==> src/rtl/spi_transaction_controller.sv <==
// SPI slave frame sequencer: counts bits, decodes the command byte and turns
// following bytes into register-file writes or reads with address auto-increment.
module spi_transaction_controller #(
  parameter int NUM_REGS = 8,
  parameter int ADDR_W   = 3
) (
  input  logic              CLK,
  input  logic              _RST,
  input  logic              _CS,
  input  logic              SCK_RISE,
  input  logic [7:0]        RXByte,
  input  logic [7:0]        RegRdData,
  output logic              _HOLD,
  output logic [7:0]        TXData,
  output logic [ADDR_W-1:0] RegAddr,
  output logic [7:0]        RegWrData,
  output logic              RegWrEn,
  output logic              CmdErr
);

  typedef enum logic [2:0] {IDLE, CMD, WR, RD, IGNORE} state_t;

  localparam logic [ADDR_W-1:0] LastAddr = ADDR_W'(NUM_REGS - 1);

  state_t      state, stateNxt;
  logic [2:0]  BitCnt;
  logic        ByteDone;
  logic        rdLoad;
  logic        cmdBad;
  logic        decode, wrByte, rdAdv, clrErr;
  logic [ADDR_W-1:0] addrInc;

  // Shift registers only move while the slave is selected
  assign _HOLD   = _CS;
  assign cmdBad  = {1'b0, RXByte[6:0]} >= 8'(NUM_REGS);
  assign addrInc = (RegAddr == LastAddr) ? '0 : RegAddr + 1'b1;

  // State register
  always_ff @(posedge CLK or negedge _RST) begin
    if (!_RST) state <= IDLE;
    else       state <= stateNxt;
  end

  // Next-state and per-cycle action decode; a _CS rise always aborts to IDLE,
  // but a ByteDone already pending in that cycle still gets its action
  always_comb begin
    stateNxt = state;
    decode   = 1'b0;
    wrByte   = 1'b0;
    rdAdv    = 1'b0;
    clrErr   = 1'b0;
    case (state)
      IDLE: if (!_CS) begin
        stateNxt = CMD;
        clrErr   = 1'b1;
      end
      CMD: if (ByteDone) begin
        decode   = 1'b1;
        stateNxt = cmdBad ? IGNORE : (RXByte[7] ? WR : RD);
      end
      WR:      if (ByteDone) wrByte = 1'b1;
      RD:      if (ByteDone) rdAdv  = 1'b1;
      default: ;
    endcase
    if (_CS) stateNxt = IDLE;
  end

  // Bit counter and byte-boundary pulse; SCK edges are ignored while deselected
  always_ff @(posedge CLK or negedge _RST) begin
    if (!_RST) begin
      BitCnt   <= '0;
      ByteDone <= 1'b0;
    end else if (_CS) begin
      BitCnt   <= '0;
      ByteDone <= 1'b0;
    end else begin
      ByteDone <= SCK_RISE && (BitCnt == 3'd7);
      if (SCK_RISE) BitCnt <= BitCnt + 3'd1;
    end
  end

  // Register-file datapath: address, write strobe, TX reload and error flag
  always_ff @(posedge CLK or negedge _RST) begin
    if (!_RST) begin
      RegAddr   <= '0;
      RegWrData <= '0;
      RegWrEn   <= 1'b0;
      TXData    <= '0;
      CmdErr    <= 1'b0;
      rdLoad    <= 1'b0;
    end else begin
      RegWrEn <= wrByte;
      if (wrByte) RegWrData <= RXByte;
      // Reload TX one cycle after the read address is set or advanced, so
      // RegRdData already reflects the new address
      rdLoad <= (decode && !cmdBad && !RXByte[7]) || rdAdv;
      if (rdLoad && state == RD) TXData <= RegRdData;
      if (clrErr)                CmdErr <= 1'b0;
      else if (decode && cmdBad) CmdErr <= 1'b1;
      // Write address advances the cycle after its strobe
      if (decode && !cmdBad)     RegAddr <= RXByte[ADDR_W-1:0];
      else if (RegWrEn || rdAdv) RegAddr <= addrInc;
    end
  end

endmodule

==> config.mk <==
export PLATFORM = ihp-sg13g2
export DESIGN_NAME = spi_transaction_controller
export DESIGN_NICKNAME = d
export VERILOG_FILES = /design/src/rtl/spi_transaction_controller.sv
export SDC_FILE = /design/constraint.sdc
export NUM_CORES = 1
export LEC_CHECK = 0
export CAP_MARGIN = 20
export CORE_MARGIN = 24
export CORE_UTILIZATION = 54
export DETAILED_ROUTE_END_ITERATION = 16
export DONT_BUFFER_PORTS = 1
export PLACE_DENSITY = 0.83
export REMOVE_ABC_BUFFERS = 1
export SLEW_MARGIN = 15
export SYNTH_ARGS = -nofsm -noshare
export SYNTH_HDL_FRONTEND = slang
export SYNTH_SLANG_ARGS = --single-unit
==> constraint.sdc <==
create_clock -name CLK -period 0.95 [get_ports CLK]
set_input_delay 0.19 -clock CLK [delete_from_list [all_inputs] [get_ports CLK]]
set_output_delay 0.19 -clock CLK [all_outputs]
set_load 0.05 [all_outputs]
==> ihp-sg13g2_excerpts/config.mk <==
# Some lines of ihp-sg13g2/config.mk
# The design's config.mk overrides what is set with ?=.
export DONT_USE_CELLS += \
sg13g2_lgcp_1 \
sg13g2_sighold \
sg13g2_slgcp_1 \
sg13g2_dfrbp_2
export MIN_ROUTING_LAYER    ?= Metal2
export MAX_ROUTING_LAYER    ?= Metal5
==> ihp-sg13g2_excerpts/tech.lef <==
# Some lines of ihp-sg13g2/lef/sg13g2_tech.lef
LAYER Metal1
  TYPE ROUTING ;
  DIRECTION HORIZONTAL ;
  PITCH 0.42 ;
  WIDTH 0.16 ;
END Metal1
LAYER Metal2
  TYPE ROUTING ;
  DIRECTION VERTICAL ;
  PITCH 0.48 ;
  WIDTH 0.20 ;
END Metal2
LAYER Metal3
  TYPE ROUTING ;
  DIRECTION HORIZONTAL ;
  PITCH 0.42 ;
  WIDTH 0.20 ;
END Metal3
LAYER Metal4
  TYPE ROUTING ;
  DIRECTION VERTICAL ;
  PITCH 0.48 ;
  WIDTH 0.20 ;
END Metal4
LAYER Metal5
  TYPE ROUTING ;
  DIRECTION HORIZONTAL ;
  PITCH 0.42 ;
  WIDTH 0.20 ;
END Metal5
# Some lines of ihp-sg13g2/lef/sg13g2_stdcell.lef
SITE CoreSite
  CLASS CORE ;
  SIZE 0.48 BY 3.78 ;
END CoreSite
==> ihp-sg13g2_excerpts/setRC.tcl <==
# Some lines of ihp-sg13g2/setRC.tcl
# kohm/um and pF/um, for estimates until the routed wires are extracted.
set_layer_rc -layer Metal2 -resistance 2.53519E-03 -capacitance 1.69121E-04
set_layer_rc -layer Metal3 -resistance 1.54329E-03 -capacitance 1.82832E-04
set_layer_rc -layer Metal4 -resistance 6.31424E-04 -capacitance 1.66454E-04
set_layer_rc -layer Metal5 -resistance 6.84051E-04 -capacitance 8.57431E-05
set_wire_rc -signal -resistance 2.07259E-03 -capacitance 1.73072E-04
set_wire_rc -clock -resistance 2.48603E-03 -capacitance 1.44812E-04
==> ihp-sg13g2_excerpts/cells.lib <==
/* Parts of the Liberty data used for synthesis and timing (excerpt, values as in the source).
   Cells: for some kinds of gate, the type with the most total area after synthesis of run 1. Some
   cells of the worst setup path after layout of run 1 are included. Delay tables are given for some
   arcs of that path, cut to the rows and columns near its slews and loads. Of an arc's conditions,
   only those that set its delay on the path are kept. Everything else is left out. */
/* ihp-sg13g2/lib/sg13g2_stdcell_typ_1p20V_25C.lib */
library (sg13g2_stdcell_typ_1p20V_25C) {
  delay_model : table_lookup;
  capacitive_load_unit (1,pf);
  leakage_power_unit : "1pW";
  time_unit : "1ns";
  voltage_unit : "1V";
  input_threshold_pct_fall : 50;
  input_threshold_pct_rise : 50;
  nom_temperature : 25;
  nom_voltage : 1.2;
  output_threshold_pct_fall : 50;
  output_threshold_pct_rise : 50;
  slew_lower_threshold_pct_fall : 20;
  slew_lower_threshold_pct_rise : 20;
  slew_upper_threshold_pct_fall : 80;
  slew_upper_threshold_pct_rise : 80;
  operating_conditions (sg13g2_stdcell_typ_1p20V_25C) {
    process : 1;
    temperature : 25;
    voltage : 1.2;
  }
  lu_table_template (TIMING_DELAY_7x7ds1) {
    variable_1 : input_net_transition;
    variable_2 : total_output_net_capacitance;
  }
  cell (sg13g2_and3_2) {
    area : 12.7008;
    pin (X) {
      direction : "output";
      function : "(A*B*C)";
      max_capacitance : 0.6;
      timing () {
        related_pin : "B";
        timing_sense : positive_unate;
        timing_type : combinational;
        cell_rise (TIMING_DELAY_7x7ds1) {
          index_1 ("0.0186, 0.0966, 0.174");
          index_2 ("0.001, 0.0468, 0.078");
          values ( \
            "0.121094, 0.210044, 0.255274", \
            "0.153584, 0.242931, 0.288392", \
            "0.179479, 0.270298, 0.315952" \
          );
        }
      }
    }
    pin (A) {
      direction : "input";
      capacitance : 0.00255446;
    }
    pin (B) {
      direction : "input";
      capacitance : 0.00252396;
    }
    pin (C) {
      direction : "input";
      capacitance : 0.00252784;
    }
  }
  cell (sg13g2_buf_1) {
    area : 7.2576;
    pin (X) {
      direction : "output";
      function : "A";
      max_capacitance : 0.3;
      timing () {
        related_pin : "A";
        timing_sense : positive_unate;
        timing_type : combinational;
        cell_fall (TIMING_DELAY_7x7ds1) {
          index_1 ("0.0186, 0.0966");
          index_2 ("0.001, 0.0234, 0.039");
          values ( \
            "0.0526983, 0.107891, 0.142774", \
            "0.0854813, 0.142136, 0.177085" \
          );
        }
      }
    }
    pin (A) {
      direction : "input";
      capacitance : 0.00226339;
    }
  }
  cell (sg13g2_dfrbpq_1) {
    area : 48.9888;
    cell_leakage_power : 510.516;
    pin (Q) {
      direction : "output";
      function : "IQ";
      max_capacitance : 0.3;
    }
    pin (CLK) {
      direction : "input";
      capacitance : 0.00276968;
    }
    pin (D) {
      direction : "input";
      capacitance : 0.00141962;
    }
    pin (RESET_B) {
      direction : "input";
      capacitance : 0.00508666;
    }
    ff (IQ,IQN) {
      clear : "RESET_B'";
      clocked_on : "CLK";
      next_state : "D";
    }
  }
  cell (sg13g2_dfrbpq_2) {
    area : 50.8032;
    pin (Q) {
      direction : "output";
      function : "IQ";
      max_capacitance : 0.6;
      timing () {
        related_pin : "CLK";
        timing_sense : non_unate;
        timing_type : rising_edge;
        cell_fall (TIMING_DELAY_7x7ds1) {
          index_1 ("0.0186, 0.0966");
          index_2 ("0.001, 0.0468");
          values ( \
            "0.166796, 0.229169", \
            "0.204373, 0.266674" \
          );
        }
      }
    }
    pin (CLK) {
      direction : "input";
      capacitance : 0.00277906;
    }
    pin (D) {
      direction : "input";
      capacitance : 0.00142328;
    }
    pin (RESET_B) {
      direction : "input";
      capacitance : 0.00513072;
    }
    ff (IQ,IQN) {
      clear : "RESET_B'";
      clocked_on : "CLK";
      next_state : "D";
    }
  }
  cell (sg13g2_inv_1) {
    area : 5.4432;
    cell_leakage_power : 63.0032;
    pin (Y) {
      direction : "output";
      function : "!(A)";
      max_capacitance : 0.3;
    }
    pin (A) {
      direction : "input";
      capacitance : 0.00286745;
    }
  }
  cell (sg13g2_mux2_1) {
    area : 18.144;
    cell_leakage_power : 246.339;
    pin (X) {
      direction : "output";
      function : "(!S*A0)+(S*A1)";
      max_capacitance : 0.3;
      timing () {
        related_pin : "S";
        timing_sense : negative_unate;
        timing_type : combinational;
        when : "(A0 * !A1)";
        cell_fall (TIMING_DELAY_7x7ds1) {
          index_1 ("0.0966, 0.174");
          index_2 ("0.001, 0.0234");
          values ( \
            "0.171992, 0.237997", \
            "0.193266, 0.259153" \
          );
        }
      }
    }
    pin (A0) {
      direction : "input";
      capacitance : 0.00278055;
    }
    pin (A1) {
      direction : "input";
      capacitance : 0.00288461;
    }
    pin (S) {
      direction : "input";
      capacitance : 0.00505031;
    }
  }
  cell (sg13g2_nor2_1) {
    area : 7.2576;
    cell_leakage_power : 82.9235;
    pin (Y) {
      direction : "output";
      function : "!(A+B)";
      max_capacitance : 0.3;
    }
    pin (A) {
      direction : "input";
      capacitance : 0.00304068;
    }
    pin (B) {
      direction : "input";
      capacitance : 0.00291906;
    }
  }
  cell (sg13g2_nor2_2) {
    area : 10.8864;
    pin (Y) {
      direction : "output";
      function : "!(A+B)";
      max_capacitance : 0.3;
      timing () {
        related_pin : "A";
        timing_sense : negative_unate;
        timing_type : combinational;
        cell_rise (TIMING_DELAY_7x7ds1) {
          index_1 ("0.0186, 0.0966");
          index_2 ("0.001, 0.0234");
          values ( \
            "0.0393946, 0.106203", \
            "0.0627281, 0.136898" \
          );
        }
      }
    }
    pin (A) {
      direction : "input";
      capacitance : 0.00580332;
    }
    pin (B) {
      direction : "input";
      capacitance : 0.00560432;
    }
  }
}
The excerpt's cells in the synthesized netlist of run 1

Instances and area:

| cell type        | count | area of all instances (sq um) |
|---|---|---|
| dfrbpq_1         | 29    | 1420.7 |
| mux2_1           | 16    | 290.3 |
| nor2_1           | 13    | 94.3 |
| inv_1            | 8     | 43.5 |
| buf_1            | 3     | 21.8 |
| other types (19) | 36    | 397.3 |
| all cells        | 105   | 2267.9 |

Cell delays on the worst setup path of the routed design of run 1

With extracted wires. A load is pins plus wire; the timer also models wire resistance, so a delay can differ from the table's value at that load.

Kind: flip-flop to flip-flop
Launch clock arrival: 0.2264 ns

Arc by arc:

| cell type | pins     | edge in and out | wire delay to the input (ns) | input slew (ns) | output load (pF) | cell delay (ns) |
|---|---|---|---|---|---|---|
| dfrbpq_2  | CLK -> Q | rise -> fall    | 0.0000                       | 0.0508          | 0.0267           | 0.2171 |
| buf_1     | A -> X   | fall -> fall    | 0.0001                       | 0.0533          | 0.0073           | 0.0829 |
| nor2_2    | A -> Y   | fall -> rise    | 0.0001                       | 0.0324          | 0.0101           | 0.0711 |
| and3_2    | B -> X   | rise -> rise    | 0.0002                       | 0.0621          | 0.0511           | 0.2343 |
| mux2_1    | S -> X   | rise -> fall    | 0.0008                       | 0.1225          | 0.0048           | 0.1903 |

Data arrival time: 1.0232 ns
Required time: 1.0556 ns
Setup slack: 0.0324 ns

==> impl_metrics.ini, run 1 <==
[clocking]
clock_sinks = 29
clk_pin_slew_worst_paths_ns = 0.05
worstSkewPairLatency_ns = 0.23
cts_max_level = 3
clockBufferDepth = 2
cts_inserted_buffers = 9
cts_tree = built
cts_root_buf = buf_2

[timing]
maxSlewViolCount = 0
maxSlewHeadroom_pct = 89.8
setup_viol = 0
finalClockSkew_ns = 0.00665
setup_slack_ns = 0.0324
drv_fanout = 0
fin_crit_sh_pct = 96.6
tightest_slew_ns = 0.256
finalSetupTns_ns = 0
fin_crit_ns = 0.918
max_freq_mhz = 1090
rsz0062_at_grt = true
hold_violations = 0
whs_ns = 0.0571

[logic_synthesis]
synth_seq_cells = 29
seq_area_frac_synth_pct = 62.6
synth_area_mm2 = 0.00227
yosysUniqueCellTypes = 24
synth_area_leader_cell = dfrbpq_1
synthTopCellsByArea = dfrbpq_1, mux2_1, nor2_1, inv_1, nand3b_1
syn_inst = 105
synth_warnings = 1
synth_top_area_share_pct = 62.6
synth.avg_cell_area_um2 = 21.6

[job]
maxCapViolCount = 0

[critical_path]
worstPathMaxFanout = 8
critical_path_class = reg -> reg
rrSetupSlack_ns = 0.03
reg2regPathDepth = 4
end_kind = register
crit_arrival_ns = 1.02
start_kind = register
cp.required_ns = 1.06

[global_routing]
grt_util_metal2_pct = 12.6
grt_util_metal3_pct = 6.84
grt.busiest_layer = Metal2
grt_max_degree = 30
grt_use_total_pct = 4.69
antenna_found_initial = 0
grt_pass1_vias = 892
overflow = 0
use_metal4_pct = 0
grt_pass1_wl_mm = 6.18

[power_and_ir_drop]
vdd_drop_max_uv = 3640
leakagePower_nw = 101
powerDensity_mw_per_mm2 = 871

[layout]
final_area_mm2 = 0.00252
fin_nets = 151
area_delta_synth_final_pct = 11.0
layout_common_cells = dfrbpq_1, mux2_1, buf_2, buf_1
layout-drive-gt1-share_pct = 18.2
diodes = 0
final_util_pct = 64.2
final_common_cell = dfrbpq_1

[place]
place_ws_ns = -0.0507
hpwl_mm = 3.08
place_area_mm2 = 0.00234
port_buffers = 0
gp_congestion = 0.573

[floorplanning]
floorplan.rows = 16
dieArea_mm2 = 0.0127
die_y_um = 113
die_w_um = 113
tap_cells = 0
initial_core_util_pct = 57.9
core_region_area_mm2 = 0.00392
num_io_pins = 42

[drt]
wl_per_cell_um = 32.0
antenna_left = 0
via_count = 862
first_pass_iters = 4
dr.first_iter.drc_count = 129
wl_mm = 4.23
post-route-drc-count = 0
viasPerCell = 6.53

[worst_hold_path]
hold_class = in -> async

[outcome]
run_status = finished clean
## timing repair
item	in CTS	in global routing
hold buffers	0	1
endpoints found under the hold margin	0	7
pin swaps	1	5
setup endpoints to repair	11	19
setup buffers	1	4
gates resized for setup	2	8
## metal layers
| layer | vias up | routed length (µm) | part of all wire, % |
|---|---|---|---|
| Metal5 | - | 0 | 0 |
| Metal4 | 0 | 84 | 2.0 |
| Metal3 | 20 | 1810 | 43 |
| Metal2 | 401 | 2330 | 55 |
| Metal1 | 441 | - | - |
## worst paths after layout
check                                      endpoint             startpoint
max                           TXData[4]$_DFFE_PN0P_   state[2]$_DFFE_PN0P_
min                        RegWrData[0]$_DFFE_PN0P_                   _RST
max reg2reg                   TXData[4]$_DFFE_PN0P_   state[2]$_DFFE_PN0P_
min reg2reg                      ByteDone$_DFF_PN0_  BitCnt[2]$_DFFE_PN0P_
max in group asynchronous     TXData[5]$_DFFE_PN0P_                   _RST
min in group CLK              BitCnt[0]$_DFFE_PN0P_               SCK_RISE
## cell type report
| class | instances | area, µm² |
|---|---|---|
| flip-flops and latches | 29 | 1430 |
| multi-input cells | 65 | 800 |
| fillers | 183 | 1400 |
| repair buffers | 18 | 147 |
| inverters | 8 | 43.5 |
| clock inverters | 3 | 16.3 |
| clock buffers | 9 | 81.6 |
## Yosys cell counts
library cell  count
mux2_1           16
nor2b_1           1
nor2_1           13
inv_1             8
nand3_1           2
xor2_1            1
xnor2_1           2
nand2b_1          1
nor3_1            3
a21oi_1           3
nand4_1           3
and3_1            2
nand3b_1          3
a22oi_1           2
and2_1            1
nand2_1           3
or4_2             1
nor4_2            1
or2_1             1
o21ai_1           4
dfrbpq_1         29
nor4_1            1
buf_1             3
mux2_2            1
## critical path, cell delays in order (launching register included)
cell and delay [ns]:
dfrbpq_2 0.22, buf_1 0.08, nor2_2 0.07, and3_2 0.23
mux2_1 0.19
## state kept, by name (all words and copies together), names as in the netlist
signal     count
CmdErr         1
ByteDone       1
TXData         8
rdLoad         1
RegWrEn        1
RegAddr        3
RegWrData      8
BitCnt         3
state          3
## where the power goes
part / internal, mW / total [mW] / switching [mW]
clock: 0.194 / 0.460 / 0.266
sequential: 1.65 / 1.69 / 0.0398
combinational: 0.0209 / 0.0383 / 0.0174
total: 1.87 / 2.19 / 0.323
## logic make-up after synthesis
kind of cell	after synthesis	synth area share, %
DFF	29	62.6
and+or+nand+nor	36	15.1
muxes	17	13.7
buffers and inverters	11	2.88
AOI/OAI and AO/OA	9	3.76
xor gates and xnor gates	3	1.92
## through the flow
step / total power, mW / instances
floorplan: 1.74 / 102
global placement: 1.74 / 114
detailed placement: 1.75 / 114
CTS: 2.20 / 127
global route: 2.27 / 132
finish: 2.19 / 132
No activity file was read; power rests on OpenSTA's default activity.
==> run 2: changes to the inputs <==
Settings changed: CORE_UTILIZATION 54 to 55, PLACE_DENSITY 0.83 to 0.81, RECOVER_POWER set to 25.
Clock period 0.95 ns to 1.17 ns, I/O delays scaled along.
==> run 2 against run 1 <==
  * Final cell count is 9.1% lower
  * Sequential power is 18% lower
  * Count of clock-buffer cells in the layout stayed put
  * Sequential share of layout area is 2.7 points higher
  * Die area is 1.0% lower
  * Routed wire length is 5.5% lower
  * Non-clock buffer count is 12 lower
  * Power is 19% lower
  * Critical path depth stayed put
  * Global-route usage hardly changed
  * Critical path type unchanged
==> impl_metrics.ini, run 2 (synthesis results as in run 1) <==
[floorplanning]
dieArea_mm2 = 0.0126
tap_cells = 0
die_y_um = 112
floorplan.rows = 16
die_w_um = 112
core_region_area_mm2 = 0.00386
num_io_pins = 42
initial_core_util_pct = 58.7

[critical_path]
start_kind = register
rrSetupSlack_ns = 0.11
end_kind = register
worst_path_max_delay_cell = and3_1
cp.required_ns = 1.27
slowest_delay_ns = 0.28
reg2regPathDepth = 4
worstSetupStartpoint = state[1]$_DFFE_PN0P_
worstPathMaxFanout = 8
r2r_start = state[1]$_DFFE_PN0P_
crit_chain = inv_1, nor2_1, and3_1, mux2_1
critical_path_class = reg -> reg
crit_arrival_ns = 1.17
r2r_end = TXData[5]$_DFFE_PN0P_
crit_end = TXData[5]$_DFFE_PN0P_

[job]
maxCapViolCount = 0

[drt]
drt-metal2-wl_mm = 2.29
wl_mm = 3.99
post-route-drc-count = 0
wl_metal4_um = 82
dr.first_iter.drc_count = 95
via_count = 807
viasPerCell = 6.73
first_pass_iters = 4
antenna_left = 0
highest_layer = Metal4
route.metal3.wl_mm = 1.62
wl_per_cell_um = 33.3

[global_routing]
grt_use_total_pct = 4.67
overflow = 0
grt_pass1_wl_mm = 5.97
antenna_found_initial = 0
grt_pass1_vias = 842
grt_max_degree = 30

[clocking]
clockBufferDepth = 2
cts_root_buf = buf_2
clock_sinks = 29
cts_max_level = 3
worstSkewPairLatency_ns = 0.22
cts_inserted_buffers = 9
clk_pin_slew_worst_paths_ns = 0.05
cts_tree = built
cts_setup_buffers = 0

[timing]
maxSlewViolCount = 0
fin_crit_ns = 1.06
setup_viol = 0
rsz0062_at_grt = false
finalSetupTns_ns = 0
maxSlewHeadroom_pct = 89.0
finalClockSkew_ns = 0.00576
drv_fanout = 0
max_freq_mhz = 942
tightest_slew_ns = 0.276
hold_violations = 0
fin_crit_sh_pct = 90.8

[layout]
final_cells = 120
diodes = 0
reg_top3 = RegWrData (8), TXData (8)
final_common_cell = dfrbpq_1
fin_nets = 139
area_delta_synth_final_pct = 5.44
layout-drive-gt1-share_pct = 10.8
layout_common_cells = dfrbpq_1, mux2_1, nor2_1

[place]
port_buffers = 0
dpl.cell_count = 108
hpwl_mm = 3.10
gp_congestion = 0.543

[power_and_ir_drop]
powerDensity_mw_per_mm2 = 743
vdd_drop_max_uv = 4630
leakagePower_nw = 105

[worst_hold_path]
hold_class = in -> reg
hold_path_startpoint = _CS

[outcome]
run_status = finished clean
## run 2: cell count changes in the layout (fill, tap and decap cells not counted), sizes merged
| cell | change |
|---|---|
| buf | -11 |
| dlygate4sd3 | -1 |
## run 2: stage by stage
step | hold slack [ns] | total power, mW | setup WS [ns] | instance area (µm²) | utilization [%]
floorplan | 0.267 | 1.41 | 0.148 | 2250 | -
global route | 0.0197 | 1.83 | 0.00884 | 2390 | 61.9
detailed placement | 0.280 | 1.42 | 0.0985 | 2290 | 59.3
finish | 0.0575 | 1.78 | 0.108 | 2390 | 61.9
global placement | 0.278 | 1.42 | 0.134 | 2290 | 59.3
CTS | 0.0508 | 1.79 | 0.101 | 2390 | 61.8
## run 2: worst min path at each step
| stage | to | slack [ns] | cells after the start |
|---|---|---|---|
| floorplan | ByteDone$_DFF_PN0_ | 0.27 | 2 |
| global placement | ByteDone$_DFF_PN0_ | 0.28 | 2 |
| detailed placement | ByteDone$_DFF_PN0_ | 0.28 | 2 |
| CTS | BitCnt[0]$_DFFE_PN0P_ | 0.05 | 1 |
| global route | BitCnt[0]$_DFFE_PN0P_ | 0.02 | 1 |
| finish | BitCnt[0]$_DFFE_PN0P_ | 0.06 | 1 |
## run 2: routing by layer
layer | global-route usage [%] | vias to the layer above
Metal3 | 6.41 | 20
Metal4 | 0.153 | 0
Metal1 | - | 413
Metal5 | 0 | -
Metal2 | 12.9 | 374
## run 2: area by class of cell
| class | instances | area (µm²) |
|---|---|---|
| clock buffer | 9 | 81.6 |
| timing repair buffer | 6 | 43.5 |
| inverter | 8 | 43.5 |
| clock inverter | 3 | 16.3 |
| sequential | 29 | 1420 |
| fill | 184 | 1470 |
| multi-input combinational | 65 | 786 |
## run 2: power breakdown
| part | internal, mW | total [mW] | switching [mW] |
|---|---|---|---|
| registers | 1.34 | 1.38 | 0.0371 |
| logic | 0.0142 | 0.0216 | 0.00741 |
| clock network | 0.158 | 0.377 | 0.219 |
## run 2: worst max-delay path: cells and delay by family (launching register included)
family,cells,cell delay (ns)
buf+inv,1,0.08
mux,1,0.21
simple gates,2,0.39
flops,1,0.27
## run 2: what timing repair did
item | in CTS | in global routing
hold buffers | 0 | 0
resized for setup | 0 | 1
endpoints found under the setup margin | 0 | 2
==> run 3: changes to the inputs <==
Settings changed: ABC_AREA set to 1.
==> run 3 against run 2 <==
  * Sequential cell count stayed put
  * Register-to-register slack better by 0.04 ns
  * Die area is 2.1% higher
  * Combinational power grew to 4.7 times the previous value
  * Final cell count is 19% higher
  * Synthesized area is 3.8% higher
  * Utilization is 0.080 points lower
  * Synthesized cell count is 24% higher
  * Hold slack better by 0.0017 ns
  * Critical endpoint is now RegWrData[5]$_DFFE_PN0P_
  * Highest routed layer unchanged
==> impl_metrics.ini, run 3 <==
[timing]
drv_fanout = 0
rsz0062_at_grt = false
maxSlewHeadroom_pct = 89.6
fin_crit_sh_pct = 86.9
finalSetupTns_ns = 0
max_freq_mhz = 983
tightest_slew_ns = 0.261
maxSlewViolCount = 0
setup_viol = 0
hold_violations = 0
finalClockSkew_ns = 0.00393
fin_crit_ns = 1.02

[place]
gp_congestion = 0.511
port_buffers = 0
hpwl_mm = 3.07

[job]
maxCapViolCount = 0

[logic_synthesis]
ys_top_cells_by_count = nand2_1, dfrbpq_1, inv_1
syn_inst = 130
synth_area_leader_cell = dfrbpq_1
yosys.cell_count.top_type = nand2_1
synth_warnings = 1
synth.avg_cell_area_um2 = 18.1
seq_area_frac_synth_pct = 60.4
synthTopCellsByArea = dfrbpq_1, nand2_1, mux2_1, nand3_1, inv_1
synth_top_area_share_pct = 60.4
synth_ff_type = dfrbpq_1
synth_area_mm2 = 0.00235
synth_seq_cells = 29
yosysUniqueCellTypes = 19

[drt]
wl_per_cell_um = 26.6
wl_metal4_um = 39
wl_mm = 3.81
dr.first_iter.drc_count = 65
drt-metal2-wl_mm = 1.90
post-route-drc-count = 0
route.metal3.wl_mm = 1.87
via_count = 859
antenna_left = 0
viasPerCell = 6.01
first_pass_iters = 3

[power_and_ir_drop]
p_switching_uw = 334
combPwrFrac_pct = 5.3
vdd_drop_max_uv = 5780
powerDensity_mw_per_mm2 = 776
p_sw_share_pct = 17.6
intPower_mw = 1.56
seqPwrFrac_pct = 75.2
leakagePower_nw = 107
clock_power_share_pct = 19.5

[critical_path]
worstPathMaxFanout = 8
reg2regPathDepth = 5
crit_arrival_ns = 1.11
r2r_end = RegWrData[5]$_DFFE_PN0P_
cp.required_ns = 1.26
cp_num_buf_inv = 2
start_kind = register
critical_path_class = reg -> reg
worst_path_max_delay_cell = dfrbpq_1
crit_chain = inv_1, nor2_1, nand3_1, buf_1, o21ai_1
end_kind = register
rrSetupSlack_ns = 0.15
r2r_start = state[1]$_DFFE_PN0P_
critPathTopFamily = simple AND/OR/NAND/NOR gates
slowest_delay_ns = 0.21

[floorplanning]
core_region_area_mm2 = 0.00395
num_io_pins = 42
dieArea_mm2 = 0.0129
initial_core_util_pct = 59.6
tap_cells = 0
die_y_um = 113
floorplan.rows = 16
die_w_um = 113

[layout]
layout.area.seq_mm2 = 0.00142
reg_top3 = RegWrData (8), TXData (8)
layout_common_cells = nand2_1, dfrbpq_1, inv_1
area_delta_synth_final_pct = 3.78
fin_nets = 162
diodes = 0
multi_input_area_um2 = 811
final_util_pct = 61.9
final_common_cell = nand2_1
layout-drive-gt1-share_pct = 9.79
n_fill_cell = 197

[outcome]
run_status = finished clean

[worst_hold_path]
hold_depth = 1
whs_endpoint = ByteDone$_DFF_PN0_
hold_path_startpoint = _CS
hold_class = in -> reg

[global_routing]
overflow = 0
grt_pass1_vias = 858
grt_use_total_pct = 4.39
antenna_found_initial = 0
grt_pass1_wl_mm = 5.69
grt_max_degree = 30

[clocking]
clock_sinks = 29
cts_tree = built
cts_max_level = 3
hold_buffers = 0
clockBufferDepth = 2
cts_root_buf = buf_2
cts_inserted_buffers = 9
worstSkewPairLatency_ns = 0.23
cts_setup_buffers = 0
ctsResizeCount = 0
clk_pin_slew_worst_paths_ns = 0.05
run 3: worst max-delay path by stage:
stage | startpoint | to | slack [ns] | cells past startpoint
final | state[1]$_DFFE_PN0P_ | RegWrData[5]$_DFFE_PN0P_ | 0.15 | 5
after global routing | state[1]$_DFFE_PN0P_ | RegWrData[3]$_DFFE_PN0P_ | 0.07 | 6
after CTS | state[1]$_DFFE_PN0P_ | RegWrData[5]$_DFFE_PN0P_ | 0.17 | 5
after detailed placement | state[1]$_DFFE_PN0P_ | RegWrData[5]$_DFFE_PN0P_ | 0.17 | 5
after global placement | state[1]$_DFFE_PN0P_ | RegWrData[5]$_DFFE_PN0P_ | 0.27 | 5
after floorplan | state[1]$_DFFE_PN0P_ | RegWrData[0]$_DFFE_PN0P_ | 0.18 | 4
run 3: kinds of logic after synthesis:
group           Yosys count  share of synthesized area (%)
compound gates           13                           5.01
xor+xnor                  2                           1.23
buf+inv                  18                           5.17
flops                    29                           60.4
mux                      11                           8.48
simple gates             57                           19.7
run 3: through the flow:
stage | setup slack (ns) | std cells | area (µm²) | hold WS (ns) | power (mW)
after floorplan | 0.181 | 126 | 2310 | 0.269 | 1.51
after global placement | 0.266 | 131 | 2340 | 0.280 | 1.53
after detailed placement | 0.168 | 131 | 2340 | 0.286 | 1.54
after CTS | 0.170 | 143 | 2440 | 0.0529 | 1.90
after global routing | 0.0732 | 143 | 2440 | 0.0217 | 1.96
final | 0.153 | 143 | 2440 | 0.0591 | 1.90
run 3: cell type report:
type                       instances  area share, %
inverter                          14           3.12
clock buffer                       9           3.34
timing repair buffer               5           1.49
sequential                        29           58.2
multi-input combinational         83           33.2
clock inverter                     3          0.669
run 3: metal layers:
layer / vias up / GRT usage [%] / share of wire, %
Metal3: 10 / 7.34 / 49
Metal1: 465 / - / -
Metal5: - / 0 / 0
Metal4: 0 / 0 / 1.0
Metal2: 384 / 10.6 / 50
run 3: power groups by stage:
stage	Sequential [mW]	Combinational [mW]	Clock, mW
after global routing	1.43	0.113	0.423
after CTS	1.43	0.0994	0.380
final	1.42	0.101	0.370
after floorplan	1.43	0.0843	0
after global placement	1.44	0.0927	0
after detailed placement	1.44	0.0999	0
